`src/rtl/riscv_wb_stage.sv`:
```
// Write-back stage for loads: waits for LSU data, aligns and extends it, and writes the
// register file (data plus DIFT tag) one cycle later. Flushed or overdue loads are dropped.
module riscv_wb_stage #(
    parameter int unsigned TIMEOUT_CYCLES = 64
) (
    input  logic        clk,
    input  logic        rst_n,
    input  logic        ex_valid_i,
    output logic        wb_ready_o,
    input  logic        regfile_we_i,
    input  logic [4:0]  regfile_waddr_i,
    input  logic [1:0]  data_type_i,
    input  logic        data_sign_ext_i,
    input  logic [1:0]  data_reg_offset_i,
    input  logic        flush_i,
    input  logic [31:0] lsu_rdata_i,
    input  logic        lsu_rdata_tag_i,
    input  logic        lsu_rvalid_i,
    output logic        regfile_we_o,
    output logic [4:0]  regfile_waddr_o,
    output logic [31:0] regfile_wdata_o,
    output logic        regfile_wdata_o_tag,
    output logic        regfile_we_o_tag,
    output logic        timeout_o
);

    typedef enum logic [1:0] {S_IDLE, S_WAIT, S_DROP} state_t;

    localparam logic [7:0] CNT_LAST = 8'(TIMEOUT_CYCLES - 1);

    state_t      state, state_next;
    logic [7:0]  cnt, cnt_next;
    logic [4:0]  pend_waddr;
    logic [1:0]  pend_type;
    logic        pend_sign_ext;
    logic [1:0]  pend_offset;
    logic        accept;
    logic        complete;
    logic        expired;
    logic [31:0] rot;
    logic [31:0] aligned;

    assign accept   = ex_valid_i & wb_ready_o;
    assign complete = (state == S_WAIT) & lsu_rvalid_i;
    // rvalid wins over an expiring counter, so a late-but-on-time load still completes.
    assign expired  = (state != S_IDLE) & ~lsu_rvalid_i & (cnt == CNT_LAST);

    // NOTE: sequential state uses non-blocking assignments so every register samples pre-edge values.
    always_ff @(posedge clk) begin
        if (!rst_n) begin
            state <= S_IDLE;
            cnt   <= 8'd0;
        end else begin
            state <= state_next;
            cnt   <= cnt_next;
        end
    end

    // NOTE: defaults at the top of every always_comb keep all paths assigned, so no latches.
    always_comb begin
        state_next = state;
        cnt_next   = cnt;
        case (state)
            S_IDLE: begin
                if (accept && regfile_we_i) begin
                    state_next = S_WAIT;
                    cnt_next   = 8'd0;
                end
            end
            S_WAIT: begin
                if (lsu_rvalid_i) begin
                    state_next = (accept && regfile_we_i) ? S_WAIT : S_IDLE;
                    cnt_next   = 8'd0;
                end else if (expired) begin
                    state_next = S_IDLE;
                    cnt_next   = 8'd0;
                end else begin
                    state_next = flush_i ? S_DROP : S_WAIT;
                    cnt_next   = cnt + 8'd1;
                end
            end
            S_DROP: begin
                if (lsu_rvalid_i || expired) begin
                    state_next = S_IDLE;
                    cnt_next   = 8'd0;
                end else begin
                    cnt_next   = cnt + 8'd1;
                end
            end
            default: begin
                state_next = S_IDLE;
                cnt_next   = 8'd0;
            end
        endcase
    end

    always_comb begin
        wb_ready_o = ((state == S_IDLE) | complete) & ~flush_i;
        timeout_o  = expired;
    end

    always_comb begin
        case (pend_offset)
            2'd1:    rot = {lsu_rdata_i[7:0],  lsu_rdata_i[31:8]};
            2'd2:    rot = {lsu_rdata_i[15:0], lsu_rdata_i[31:16]};
            2'd3:    rot = {lsu_rdata_i[23:0], lsu_rdata_i[31:24]};
            default: rot = lsu_rdata_i;
        endcase
        case (pend_type)
            2'b01:   aligned = {{16{pend_sign_ext & rot[15]}}, rot[15:0]};
            2'b10:   aligned = {{24{pend_sign_ext & rot[7]}},  rot[7:0]};
            default: aligned = rot;
        endcase
    end

    always_ff @(posedge clk) begin
        if (!rst_n) begin
            pend_waddr          <= 5'd0;
            pend_type           <= 2'd0;
            pend_sign_ext       <= 1'b0;
            pend_offset         <= 2'd0;
            regfile_we_o        <= 1'b0;
            regfile_waddr_o     <= 5'd0;
            regfile_wdata_o     <= 32'd0;
            regfile_wdata_o_tag <= 1'b0;
        end else begin
            if (accept) begin
                pend_waddr    <= regfile_waddr_i;
                pend_type     <= data_type_i;
                pend_sign_ext <= data_sign_ext_i;
                pend_offset   <= data_reg_offset_i;
            end
            regfile_we_o <= complete;
            if (complete) begin
                regfile_waddr_o     <= pend_waddr;
                regfile_wdata_o     <= aligned;
                regfile_wdata_o_tag <= lsu_rdata_tag_i;
            end
        end
    end

    assign regfile_we_o_tag = regfile_we_o;

endmodule
```
`config.mk`:
```
export PLATFORM = ihp-sg13g2
export DESIGN_NAME = riscv_wb_stage
export DESIGN_NICKNAME = d
export VERILOG_FILES = /design/src/rtl/riscv_wb_stage.sv
export SDC_FILE = /design/constraint.sdc
export NUM_CORES = 1
export LEC_CHECK = 0
export ABC_AREA = 1
export BUFFER_PORTS_ARGS = -buffer_cell sg13g2_buf_2
export CORE_UTILIZATION = 50
export DETAILED_ROUTE_END_ITERATION = 16
export GPL_ROUTABILITY_DRIVEN = 0
export PLACE_DENSITY = 0.75
export REMOVE_ABC_BUFFERS = 1
export SLEW_MARGIN = 40
export SYNTH_ARGS = -nofsm -noshare
export SYNTH_HDL_FRONTEND = slang
export SYNTH_SLANG_ARGS = --single-unit
```
`constraint.sdc`:
```
create_clock -name clk -period 1.1 [get_ports clk]
set_input_delay 0.055 -clock clk [delete_from_list [all_inputs] [get_ports clk]]
set_output_delay 0.055 -clock clk [all_outputs]
set_load 0.05 [all_outputs]
```
# ---- Word level (Yosys, flattened, before mapping)
# Cells that the tools add are included.
dict set report totals {
  reg_bits 59
  in_bits 49
  output_inout_bits 42
  word_cells 50
}
dict set report classes {
  add_sub_neg 1
  eq_ne 10
  n_mux 14
  bitwise_logic 10
  reduce_logical 5
}
# operator count
set op_table {}
lappend op_table {{$pmux W32 S3} 1}
lappend op_table {{$pmux W32 S2} 1}
lappend op_table {{$mux W8} 4}
lappend op_table {{$pmux W8 S3} 1}
lappend op_table {{$mux W2} 5}
lappend op_table {{$add A8 B1 Y8 const B} 1}
lappend op_table {{$eq A2 B2 Y1 const B} 4}
lappend op_table {{$eq A8 B6 Y1 const B} 1}
lappend op_table {{$and A1 B1 Y1} 7}
lappend op_table {{$eq A2 B1 Y1 const B} 3}
lappend op_table {{$pmux W2 S3} 1}
lappend op_table {{$ne A2 B2 Y1 const B} 2}
lappend op_table {{$logic_not A2 Y1} 1}
lappend op_table {{$not A1 Y1} 2}
lappend op_table {{$reduce_and A2 Y1} 1}
lappend op_table {{$reduce_bool A2 Y1} 1}
lappend op_table {{$logic_and A1 B1 Y1} 1}
lappend op_table {{$logic_or A1 B1 Y1} 1}
lappend op_table {{$mux W1} 1}
lappend op_table {{$or A1 B1 Y1} 1}

# ---- Longest topological paths before layout
# Gate-level depths: netlist of run 1.
dict set report logic_depth {
  depth_word 9
  depth_mapped 10
  ltp_nobuf 8
}

# ---- Least setup slack after synthesis of run 1
# Ideal clock, no wire load.
dict set report synth_path {
  path_type {register to register}
  start {register pend_offset[0]}
  end {register regfile_wdata_o[22]}
  arrival_time_ps 863
  required_time_ps 976
  slack_ps 113
  stages_incl_launch_ff 10
  path_buffers 2
  synth_period_minus_slack_ps 987
  cell_sequence {dfrbpq_1 > nor2_2 > buf_4 > nand2_1 > nand2_2 > nor2_2 > nor2_2 > nor2_2 > buf_8 > a21oi_2}
}
dict set report synth_between {
  elab_chain_len 4
  word_cells_on_any_way 7
  cone_classes {eq/ne: 3; mux: 2; bitwise: 2}
}
# item line_no
set synth_lines {}
lappend synth_lines {{start: declaration} 36} ;# logic [1:0] pend_offset;
lappend synth_lines {{start signal: assignment} 131} ;# pend_offset <= data_reg_offset_i;
lappend synth_lines {{$eq A2 B2 Y1 or $eq A2 B1 Y1 (tied branches)} 103} ;# case (pend_offset)
lappend synth_lines {{$pmux W32 S3 *} 103}
lappend synth_lines {{$and A1 B1 Y1, on equally long branches} {111, 110}}
lappend synth_lines {{$pmux W32 S2 *} 109} ;# case (pend_type)
lappend synth_lines {{end signal: assignment} 136} ;# regfile_wdata_o <= aligned;
lappend synth_lines {{end: declaration} 21} ;# output logic [31:0] regfile_wdata_o,
# Every way passes the cells marked *; elsewhere a longest branch is shown, timed or not.
# A chain may end at the register's enable or synchronous reset.

# ---- Worst setup path in the final report of run 1
dict set report layout_path {
  start {register cnt[3]}
  end {output timeout_o}
}
dict set report layout_between {
  elab_chain_len 2
}
# item line_no
set layout_lines {}
lappend layout_lines {{start: declaration} 32} ;# logic [7:0] cnt, cnt_next;
lappend layout_lines {{start signal: assignment} 55} ;# cnt <= cnt_next;
lappend layout_lines {{$eq A8 B6 Y1} 46} ;# assign expired = (state != S_IDLE) & ~lsu_rvalid_i & (cnt == CNT_LAST);
lappend layout_lines {{$and A1 B1 Y1} 46}
lappend layout_lines {{end: declaration} 24} ;# output logic timeout_o
# Every way passes these cells.

==> metrics.txt, run 1 <==
Worst-Margin Slew between 0.2 and 0.25 ns; leak pwr 302 nW; most frequent cells in the layout 122 x nand2_1, 104 x buf_2, 69 x nor2_1; dpl cells 693; CP max FO 5; total power draw 5.63 mW; Min-Delay Path Class in2reg; Antenna Diode Count 0; Core ar. 13200 sq um; distinct cell type count after synthesis 27; initial cell density of the core 0.515; GRT Total Usage 0.0907; remaining antenna violation count after routing 0; failing checks fanout limit; MaxCap Viol Count 0; Post-Route Skew 0.00649 ns; maximum VDD drop 0.00894 V; CP Data Arrival Time 1.01 ns; root buf cell buf_4; type of origin of the critical path flop; post-DP HPWL 12100 um; worst-path cell with the longest stage delay dfrbpq_2; drt total wl 15600 um; Largest delay share family, worst path simple AND/OR/NAND/NOR gates; Avg Cell Area, Syn between 10 and 15 sq um; Top Ports 91; Yosys reg bits 59; Bufs on Longest Clock Path 2; final design utilization 0.697; share of cells above drive strength 1 0.243; Metal3 Routed Length 6830 um; Mapped Area 6790 sq um; post-synthesis sequential area ratio 0.426; Skew-Pair Late Insertion Delay 0.33 ns; Synth top area share 0.426; TAP cells 0; post-layout min period between 1 and 1.5 ns; Vias 4026; max_slew headroom 0.920; initial antenna violation count 0; Die X 152 um; first-pass GRT wire length 24400 um; setup TNS 0 ns; DRC 0; WL per Instance 20.9 um; Max Fclk between 900 and 1000 MHz; Final Hold Violating Endpoints 0; worst slack at placement -0.0567 ns; instance area after placement 8220 sq um; power per cell area roughly 600 nW/um^2; CTS tree built; Routed Metal4 length 803 um; CP Cell Sequence nand3_1 > nor2_2 > nand2_2 > inv_2 > buf_8; dominant synthesized flop cell dfrbpq_1; Setup-failing EPs final 0; number of global-route vias before repair about 3900; worst endpoint required time roughly 1.0 ns; WL Metal2 7980 um; max-fanout violation count 1; Cells after Synth 519; largest net degree at the start of global routing 17; post-synth top area cell dfrbpq_1; Die Height 152 um; top post-synthesis cells by area dfrbpq_1 43%, nand2_1 14%, o21ai_1 8.6%; Max Slew Vio Count 0; critical path endpoint category output pin; Ys Warns 1; Hold WS around 0.019 ns; Num CTS Buffers 17; commonest non-fill, non-tap cell in the layout nand2_1; status complete, but fails checks; Rows 30; Vias/cell 5.37; worst setup margin between 0.03 and 0.04 ns; DRT Pass-1 Iters 4; crit path buf inv count 2; Synth-to-Final Area Change 35.2%; # nets final 796; Initial DRC Count 261; post-route clock period utilization 0.965; total gr overflow 0; H-tree depth 4; IO Port Bufs 90; RSZ-0062 raised after global routing true; Die Footprint 23000 sq um; Worst Setup Path Type reg2out; CP peak stage delay 0.21 ns; Layout Cells excl Fill 750; CTS clk-pin slew, worst paths 0.03 ns; cell area after layout 9180 sq um; clk sink count 59
-- kinds of logic after synthesis --
logic type,synth area share
AO/OA/AOI/OAI,0.189
buffers and inverters,0.0810
flip-flops,0.426
XOR/XNOR,0.00855
other,0.00107
AND/OR/NAND/NOR,0.294
-- report_power, final --
group / total, mW / internal (mW) / switching, mW
combinational: 0.831 / 0.320 / 0.511
sequential: 3.05 / 3.02 / 0.0334
clock: 1.74 / 1.11 / 0.636
total: 5.63 / 4.45 / 1.18
-- cell type report --
type	instances	area (sq um)
inverter	35	210
sequential	59	2910
clock buffer	17	392
timing repair buffer	182	1820
tie	59	428
clock inverter	5	27.2
multi-input combinational	393	3390
fill	692	3990
-- repair_timing --
action,4_1_cts,5_1_grt
hold buffers,15,1
resized for setup,11,25
endpoints found under the hold margin,17,1
pin swaps,1,8
setup buffers,1,18
setup endpoints to repair,23,20
gates cloned,0,0
-- routing by layer --
metal | global-route usage | vias to the layer above | share of wire
Metal1 | - | 2144 | -
Metal2 | 0.229 | 1751 | 0.51
Metal3 | 0.144 | 129 | 0.44
Metal4 | 0.000197 | 2 | 0.051
Metal5 | 0 | - | 0.0026
-- registers in the layout (all words and copies together), names as in the netlist --
signal               cells
state                    2
pend_type                2
regfile_waddr_o          5
regfile_wdata_o         32
pend_offset              2
cnt                      8
pend_waddr               5
pend_sign_ext            1
regfile_we_o             1
regfile_wdata_o_tag      1
-- final timing paths --
| path | start | end | slack [ns] | cells past startpoint |
|---|---|---|---|---|
| min reg2reg | pend_waddr[1] | regfile_waddr_o[1] | 0.29 | 2 |
| min | lsu_rdata_i[24] | regfile_wdata_o[0] | 0.02 | 3 |
| max | cnt[3] | timeout_o | 0.04 | 5 |
| max reg2reg | pend_offset[1] | regfile_wdata_o[22] | 0.06 | 9 |
-- worst reg2reg max path, stage delays in order (launching register included) --
cell and delay (ns):
dfrbpq_2 0.20, buf_2 0.09, nor2_2 0.10, nand2_1 0.09, nand2_2 0.05, nor2_2 0.04
nor2b_2 0.08, nor2_2 0.09, buf_8 0.11, a21oi_2 0.06
-- synth_stat cells (4+ instances only) --
cell      count
a22oi_1      11
buf_4         6
buf_1         9
o21ai_1      64
nor2_1       74
nor4_1        6
nand3_1      18
a21oi_1      47
nand2_2       4
dfrbpq_1     59
buf_2        13
nor2_2        8
nor2b_1      13
nand2_1     127
inv_1        31
a21oi_2      10
Power figures use the tool's default switching activity.
==> run 2: changes to the inputs <==
Settings changed: ABC_AREA 1 to 0, HOLD_SLACK_MARGIN set to 0.06, PLACE_DENSITY 0.75 to 0.76.
==> run 2 against run 1 <==
  * Critical endpoint is now regfile_wdata_o[26]
  * Highest routed layer is now Metal4
  * Sequential power about the same
  * Sequential share of layout area increased by 1.8 points
  * Cell area decreased by 5.5%
  * The flow still finishes with violations (fanout limit)
  * Critical path depth increased by 2
  * Combinational power decreased by 14%
  * Clock skew decreased by 0.0028 ns
==> metrics.txt, run 2 <==
Rows 29 (-3.3%); Layout Cells excl Fill 541 (-28%); max-fanout violation count 1 (unchanged); WL Metal2 7780 um (-2.5%); Final Hold Violating Endpoints 0 (unchanged); post-DP HPWL 10500 um (-13%); Vias 3072 (-24%); remaining antenna violation count after routing 0 (unchanged); total gr overflow 0 (unchanged); number of flip-flops in the largest register 32 (unchanged); Core ar. 12300 sq um (-6.5%); Die X 148 um (-2.6%); root buf cell buf_4; IO Port Bufs 90 (unchanged); failing checks fanout limit; initial cell density of the core 0.515 (about the same); Worst-Margin Slew 0.292 ns (+0.0909 ns); most frequent cells in the layout 105 x buf_2, 59 x tiehi, 51 x dfrbpq_1; first-pass GRT wire length 21700 um (-11%); post-route clock period utilization 0.957 (-0.00853); Cells after Synth 327 (-37%); post-layout min period 1.05 ns (-0.00938 ns); H-tree depth 4 (unchanged); # nets final 587 (-26%); Worst Setup Path Type reg2reg; Min-Delay Path Class in2reg; CTS tree built; worst slack at placement -0.0824 ns (-0.0257 ns); CP Data Arrival Time 1.26 ns (+0.25 ns); RSZ-0062 raised after global routing true; cell area after layout 8680 sq um (-5.5%); dominant synthesized flop cell dfrbpq_1; Top Ports 91 (unchanged); worst setup margin 0.0474 ns (+0.00938 ns); worst-path cell with the longest stage delay dfrbpq_2; cell with the most instances after synthesis dfrbpq_1; CP max FO 8 (+3); Setup-failing EPs final 0 (unchanged); CP peak stage delay 0.22 ns (about the same); GRT Total Usage 0.0882 (-0.00251); dpl cells 495 (-29%); status complete, but fails checks; most common library cells after synthesis 59 x dfrbpq_1, 50 x a21oi_1, 42 x nand2_1; critical path endpoint category flop; Metal3 Routed Length 5560 um (-19%); Ys Warns 1 (unchanged); instance area after placement 7810 sq um (-4.9%); post-synthesis sequential area ratio 0.455 (+0.0297); final design utilization 0.705 (+0.00802); Mapped Area 6350 sq um (-6.5%); Max Fclk 950 MHz (+0.89%); crit path buf inv count 2 (unchanged); Skew-Pair Late Insertion Delay 0.33 ns (about the same); max_slew headroom 0.883 (-0.0363); clk sink count 59 (unchanged); CP Cell Sequence mux2_1 > nand3_1 > nand2_2 > o21ai_1 > buf_2 > buf_8 > a21oi_2; Initial DRC Count 196 (-25%); Synth top area share 0.455 (+0.0297); Routed Metal4 length 311 um (-61%); top post-synthesis cells by area dfrbpq_1 46%, mux4_1 17%, a21oi_1 7.1%; drt total wl 13700 um (-13%); leak pwr 290 nW (-3.8%); number of global-route vias before repair 3254 (-17%); initial antenna violation count 0 (unchanged); Post-Route Skew 0.00372 ns (-0.00276 ns); TAP cells 0 (unchanged); DRC 0 (unchanged); MaxCap Viol Count 0 (unchanged); distinct cell type count after synthesis 27 (unchanged); commonest non-fill, non-tap cell in the layout buf_2; WL per Instance 25.2 um (+21%); Worst R2R Setup Slack 0.05 ns (about the same); Avg Cell Area, Syn 19.4 sq um (+48%); Largest delay share family, worst path buffers and inverters; leading registers by flop count regfile_wdata_o x32, cnt x8; Bufs on Longest Clock Path 2 (unchanged); largest net degree at the start of global routing 17 (unchanged); Die Footprint 21800 sq um (-5.0%); Num CTS Buffers 17 (unchanged); Synth-to-Final Area Change 36.8%; maximum VDD drop 0.0106 V (+18%); share of cells above drive strength 1 0.312 (+0.0697); worst endpoint required time 1.30 ns (+0.26 ns); Yosys reg bits 59 (unchanged); type of origin of the critical path flop; Vias/cell 5.68 (+5.8%); Max Slew Vio Count 0 (unchanged); fillers 570 (-18%); post-synth top area cell dfrbpq_1; Top Layer Used Metal4; power per cell area 631 nW/um^2 (+3.1%); Die Height 148 um (-2.6%); Antenna Diode Count 0 (unchanged); largest register by flop count regfile_wdata_o; DRT Pass-1 Iters 4 (unchanged); total power draw 5.48 mW (-2.6%); CTS clk-pin slew, worst paths 0.03 ns (about the same)
[run 2: area by class of cell]
cell class / count / area, sq um / share of cell area
repair buffers: 160 / 1730 / 0.199
clock buffers: 17 / 392 / 0.0451
tie cells: 59 / 428 / 0.0493
inverters: 3 / 16.3 / 0.00188
clock inverters: 5 / 27.2 / 0.00313
flip-flops and latches: 59 / 2900 / 0.335
multi-input cells: 238 / 3190 / 0.367
[run 2: cell families after synthesis]
kind of cell,after synthesis,share of synthesized area
buf+inv,29,0.0489
other cells,1,0.00114
xor+xnor,7,0.0160
compound gates,88,0.135
mux,45,0.217
flops,59,0.455
simple gates,98,0.127
[run 2: worst min-delay path: cells and delay by family]
family	cells	cell delay, ns
mux	1	0.17
simple gates	1	0.04
buf+inv	1	0.07
compound gates	1	0.05
[run 2: worst paths after layout]
check                        endpoint                from  cells after the start
hold / removal     regfile_wdata_o[6]      lsu_rdata_i[6]                      4
setup / recovery  regfile_wdata_o[26]      pend_offset[0]                      7
hold reg to reg    regfile_wdata_o[5]  regfile_wdata_o[5]                      2
setup reg to reg  regfile_wdata_o[26]      pend_offset[0]                      7
[run 2: metrics by stage]
step | hold slack [ns] | setup TNS (ns)
after floorplan | 0.115 | -26.66
after global placement | 0.225 | -0.0460
after detailed placement | 0.233 | -0.429
after CTS | 0.0957 | 0
after global routing | 0.0883 | -0.213
final | 0.108 | 0
[run 2: per-layer routing]
metal / vias to the layer above / GRT usage
Metal4: 0 / 0.000846
Metal2: 1398 / 0.233
Metal1: 1620 / -
Metal5: - / 0
Metal3: 54 / 0.131
[run 2: repair_timing]
action | in CTS | in global routing
setup buffers | 4 | 5
hold buffers | 16 | 0
hold endpoints to repair | 19 | 0
resized for setup | 11 | 20
cloned | 0 | 0
setup endpoints to repair | 17 | 45
pin swaps | 4 | 5
[run 2: power breakdown]
part | internal (mW) | total, mW | switching, mW
clock network | 1.11 | 1.73 | 0.620
registers | 3.00 | 3.04 | 0.0367
logic | 0.352 | 0.716 | 0.365
total | 4.46 | 5.48 | 1.02
==> run 3: changes to the inputs <==
==> constraint.sdc (replaced) <==
create_clock -name clk -period 1.1 [get_ports clk]
set_input_delay 0.11 -clock clk [delete_from_list [all_inputs] [get_ports clk]]
set_output_delay 0.11 -clock clk [all_outputs]
set_load 0.05 [all_outputs]
==> run 3 against run 2 <==
  * The flow finishes with violations (fanout limit, setup timing)
  * Combinational power rose by 2%
  * Clock-buffer cell count stayed put
  * Power grew 0.57%
  * Critical path depth shrank 2
  * Maximum frequency is 13% lower
  * Sequential power is essentially flat
  * Non-clock buffer count is 23 higher
  * Die area unchanged
  * Routed wire length grew 5.8%
  * Largest power group unchanged
==> metrics.txt, run 3 (synthesis gave the netlist of run 2 again) <==
IO Port Bufs 90 (unchanged); Rows 29 (unchanged); initial cell density of the core 0.515 (unchanged); Bufs on Longest Clock Path 2 (unchanged); failing checks fanout limit, setup timing; clk sink count 59 (unchanged); worst slack at placement -0.0697 ns (+0.0128 ns); RR Startpoint cnt[5]; Synth-to-Final Area Change 39.7%; Max Slew Vio Count 0 (unchanged); Hold WS 0.0797 ns (-0.0285 ns); commonest non-fill, non-tap cell in the layout buf_2; drt total wl 14400 um (+5.8%); Die X 148 um (unchanged); cell area after layout 8870 sq um (+2.2%); Max Fclk 829 MHz (-13%); worst hold stages 5 (+1); CTS clk-pin slew, worst paths 0.03 ns (about the same); Worst R2R Setup Slack 0.02 ns (-0.03 ns); leak pwr 278 nW (-4.2%); H-tree depth 4 (unchanged); setup TNS -0.106 ns (-0.106 ns); DRC 0 (unchanged); maximum VDD drop 0.0121 V (+15%); GRT Total Usage 0.0943 (+0.00608); WL per Instance 25.6 um (+1.5%); Seq. cell area 2900 sq um (about the same); dpl cells 500 (+1.0%); instance area after placement 7830 sq um (+0.23%); Post-Route Skew 0.00406 ns (+0.000334 ns); remaining antenna violation count after routing 0 (unchanged); CP Data Arrival Time 1.10 ns (-0.16 ns); Final Hold Violating Endpoints 0 (unchanged); critical path endpoint category output pin; worst-path cell with the longest stage delay dfrbpq_2; Min-Delay Path Class in2reg; worst endpoint required time 0.99 ns (-0.31 ns); max_slew headroom 0.877 (-0.00659); largest register by flop count regfile_wdata_o; Layout Cells excl Fill 564 (+4.3%); largest net degree at the start of global routing 17 (unchanged); status complete, but fails checks; TAP cells 0 (unchanged); Worst-Margin Slew 0.309 ns (+0.0165 ns); Skew-Pair Late Insertion Delay 0.33 ns (about the same); Top Ports 91 (unchanged); post-layout min period 1.21 ns (+0.154 ns); Core ar. 12300 sq um (unchanged); most frequent cells in the layout 108 x buf_2, 59 x tiehi, 52 x dfrbpq_1; total power draw 5.51 mW (+0.57%); max-fanout violation count 1 (unchanged); first-pass GRT wire length 23100 um (+6.5%); # nets final 610 (+3.9%); CTS tree built; multi-input combinational cell area 3210 sq um (+0.74%); CP peak stage delay 0.19 ns (-0.03 ns); MaxCap Viol Count 0 (unchanged); post-DP HPWL 10600 um (+0.32%); fillers 562 (-1.4%); CP Cell Sequence nand3_1 > buf_2 > nor3_2 > and2_2 > buf_8; Die Height 148 um (unchanged); power per cell area 622 nW/um^2 (-1.5%); Register-to-Register Path Depth 10 (+3); RSZ-0062 raised after global routing true; initial antenna violation count 0 (unchanged); Antenna Diode Count 0 (unchanged); Die Footprint 21800 sq um (unchanged); worst setup margin -0.106 ns (-0.154 ns); Vias/cell 5.74 (+1.1%); Worst Setup Path Type reg2out; root buf cell buf_4; post-route clock period utilization 1.10 (+0.140); leading registers by flop count regfile_wdata_o x32, cnt x8; Hold Crit Start ex_valid_i; CP Launch Point cnt[0]; DRT Pass-1 Iters 4 (unchanged); total gr overflow 0 (unchanged); Num CTS Buffers 17 (unchanged); share of cells above drive strength 1 0.319 (+0.00676); CP max FO 2 (-6); Vias 3238 (+5.4%); type of origin of the critical path flop; number of flip-flops in the largest register 32 (unchanged); Initial DRC Count 322 (+64%); Setup-failing EPs final 1 (+1); number of global-route vias before repair 3407 (+4.7%); final design utilization 0.720 (+0.0152)
run 3: cell count changes in the layout (fill, tap and decap cells not counted), sizes merged:
cell / before / now
dlygate4sd3: 16 / 15
buf: 161 / 185
run 3: power by group:
group	total [mW]	switching (mW)	internal, mW
Clock	1.75	0.641	1.11
Sequential	3.04	0.0337	3.00
Combinational	0.730	0.373	0.356
run 3: cell type report:
type	instances	share of cell area
Clock buffer	17	0.0442
Clock inverter	5	0.00307
Inverter	3	0.00184
Multi-Input combinational cell	238	0.362
Sequential cell	59	0.327
Tie cell	59	0.0483
Timing Repair Buffer	183	0.213
run 3: worst paths after layout:
path,to
setup / recovery,timeout_o
hold / removal,state[0]
setup reg to reg,cnt[6]
hold reg to reg,regfile_wdata_o[2]
run 3: layer usage:
metal / up-vias / track usage / wire, um
Metal5: - / 0 / 0
Metal4: 0 / 0.00296 / 615
Metal3: 99 / 0.135 / 5780
Metal2: 1467 / 0.254 / 8050
Metal1: 1672 / - / -
run 3: repair_timing:
item / 4_1_cts / 5_1_grt
setup buffers: 28 / 7
pin swaps: 8 / 8
endpoints found under the setup margin: 18 / 44
resized for setup: 22 / 22
hold buffers: 15 / 0
endpoints found under the hold margin: 15 / 0
run 3: worst max-delay path: cells and delay by family, from the launching register on:
kind | cells | cell delay (ns)
buf+inv | 2 | 0.21
simple gates | 3 | 0.37
flops | 1 | 0.19
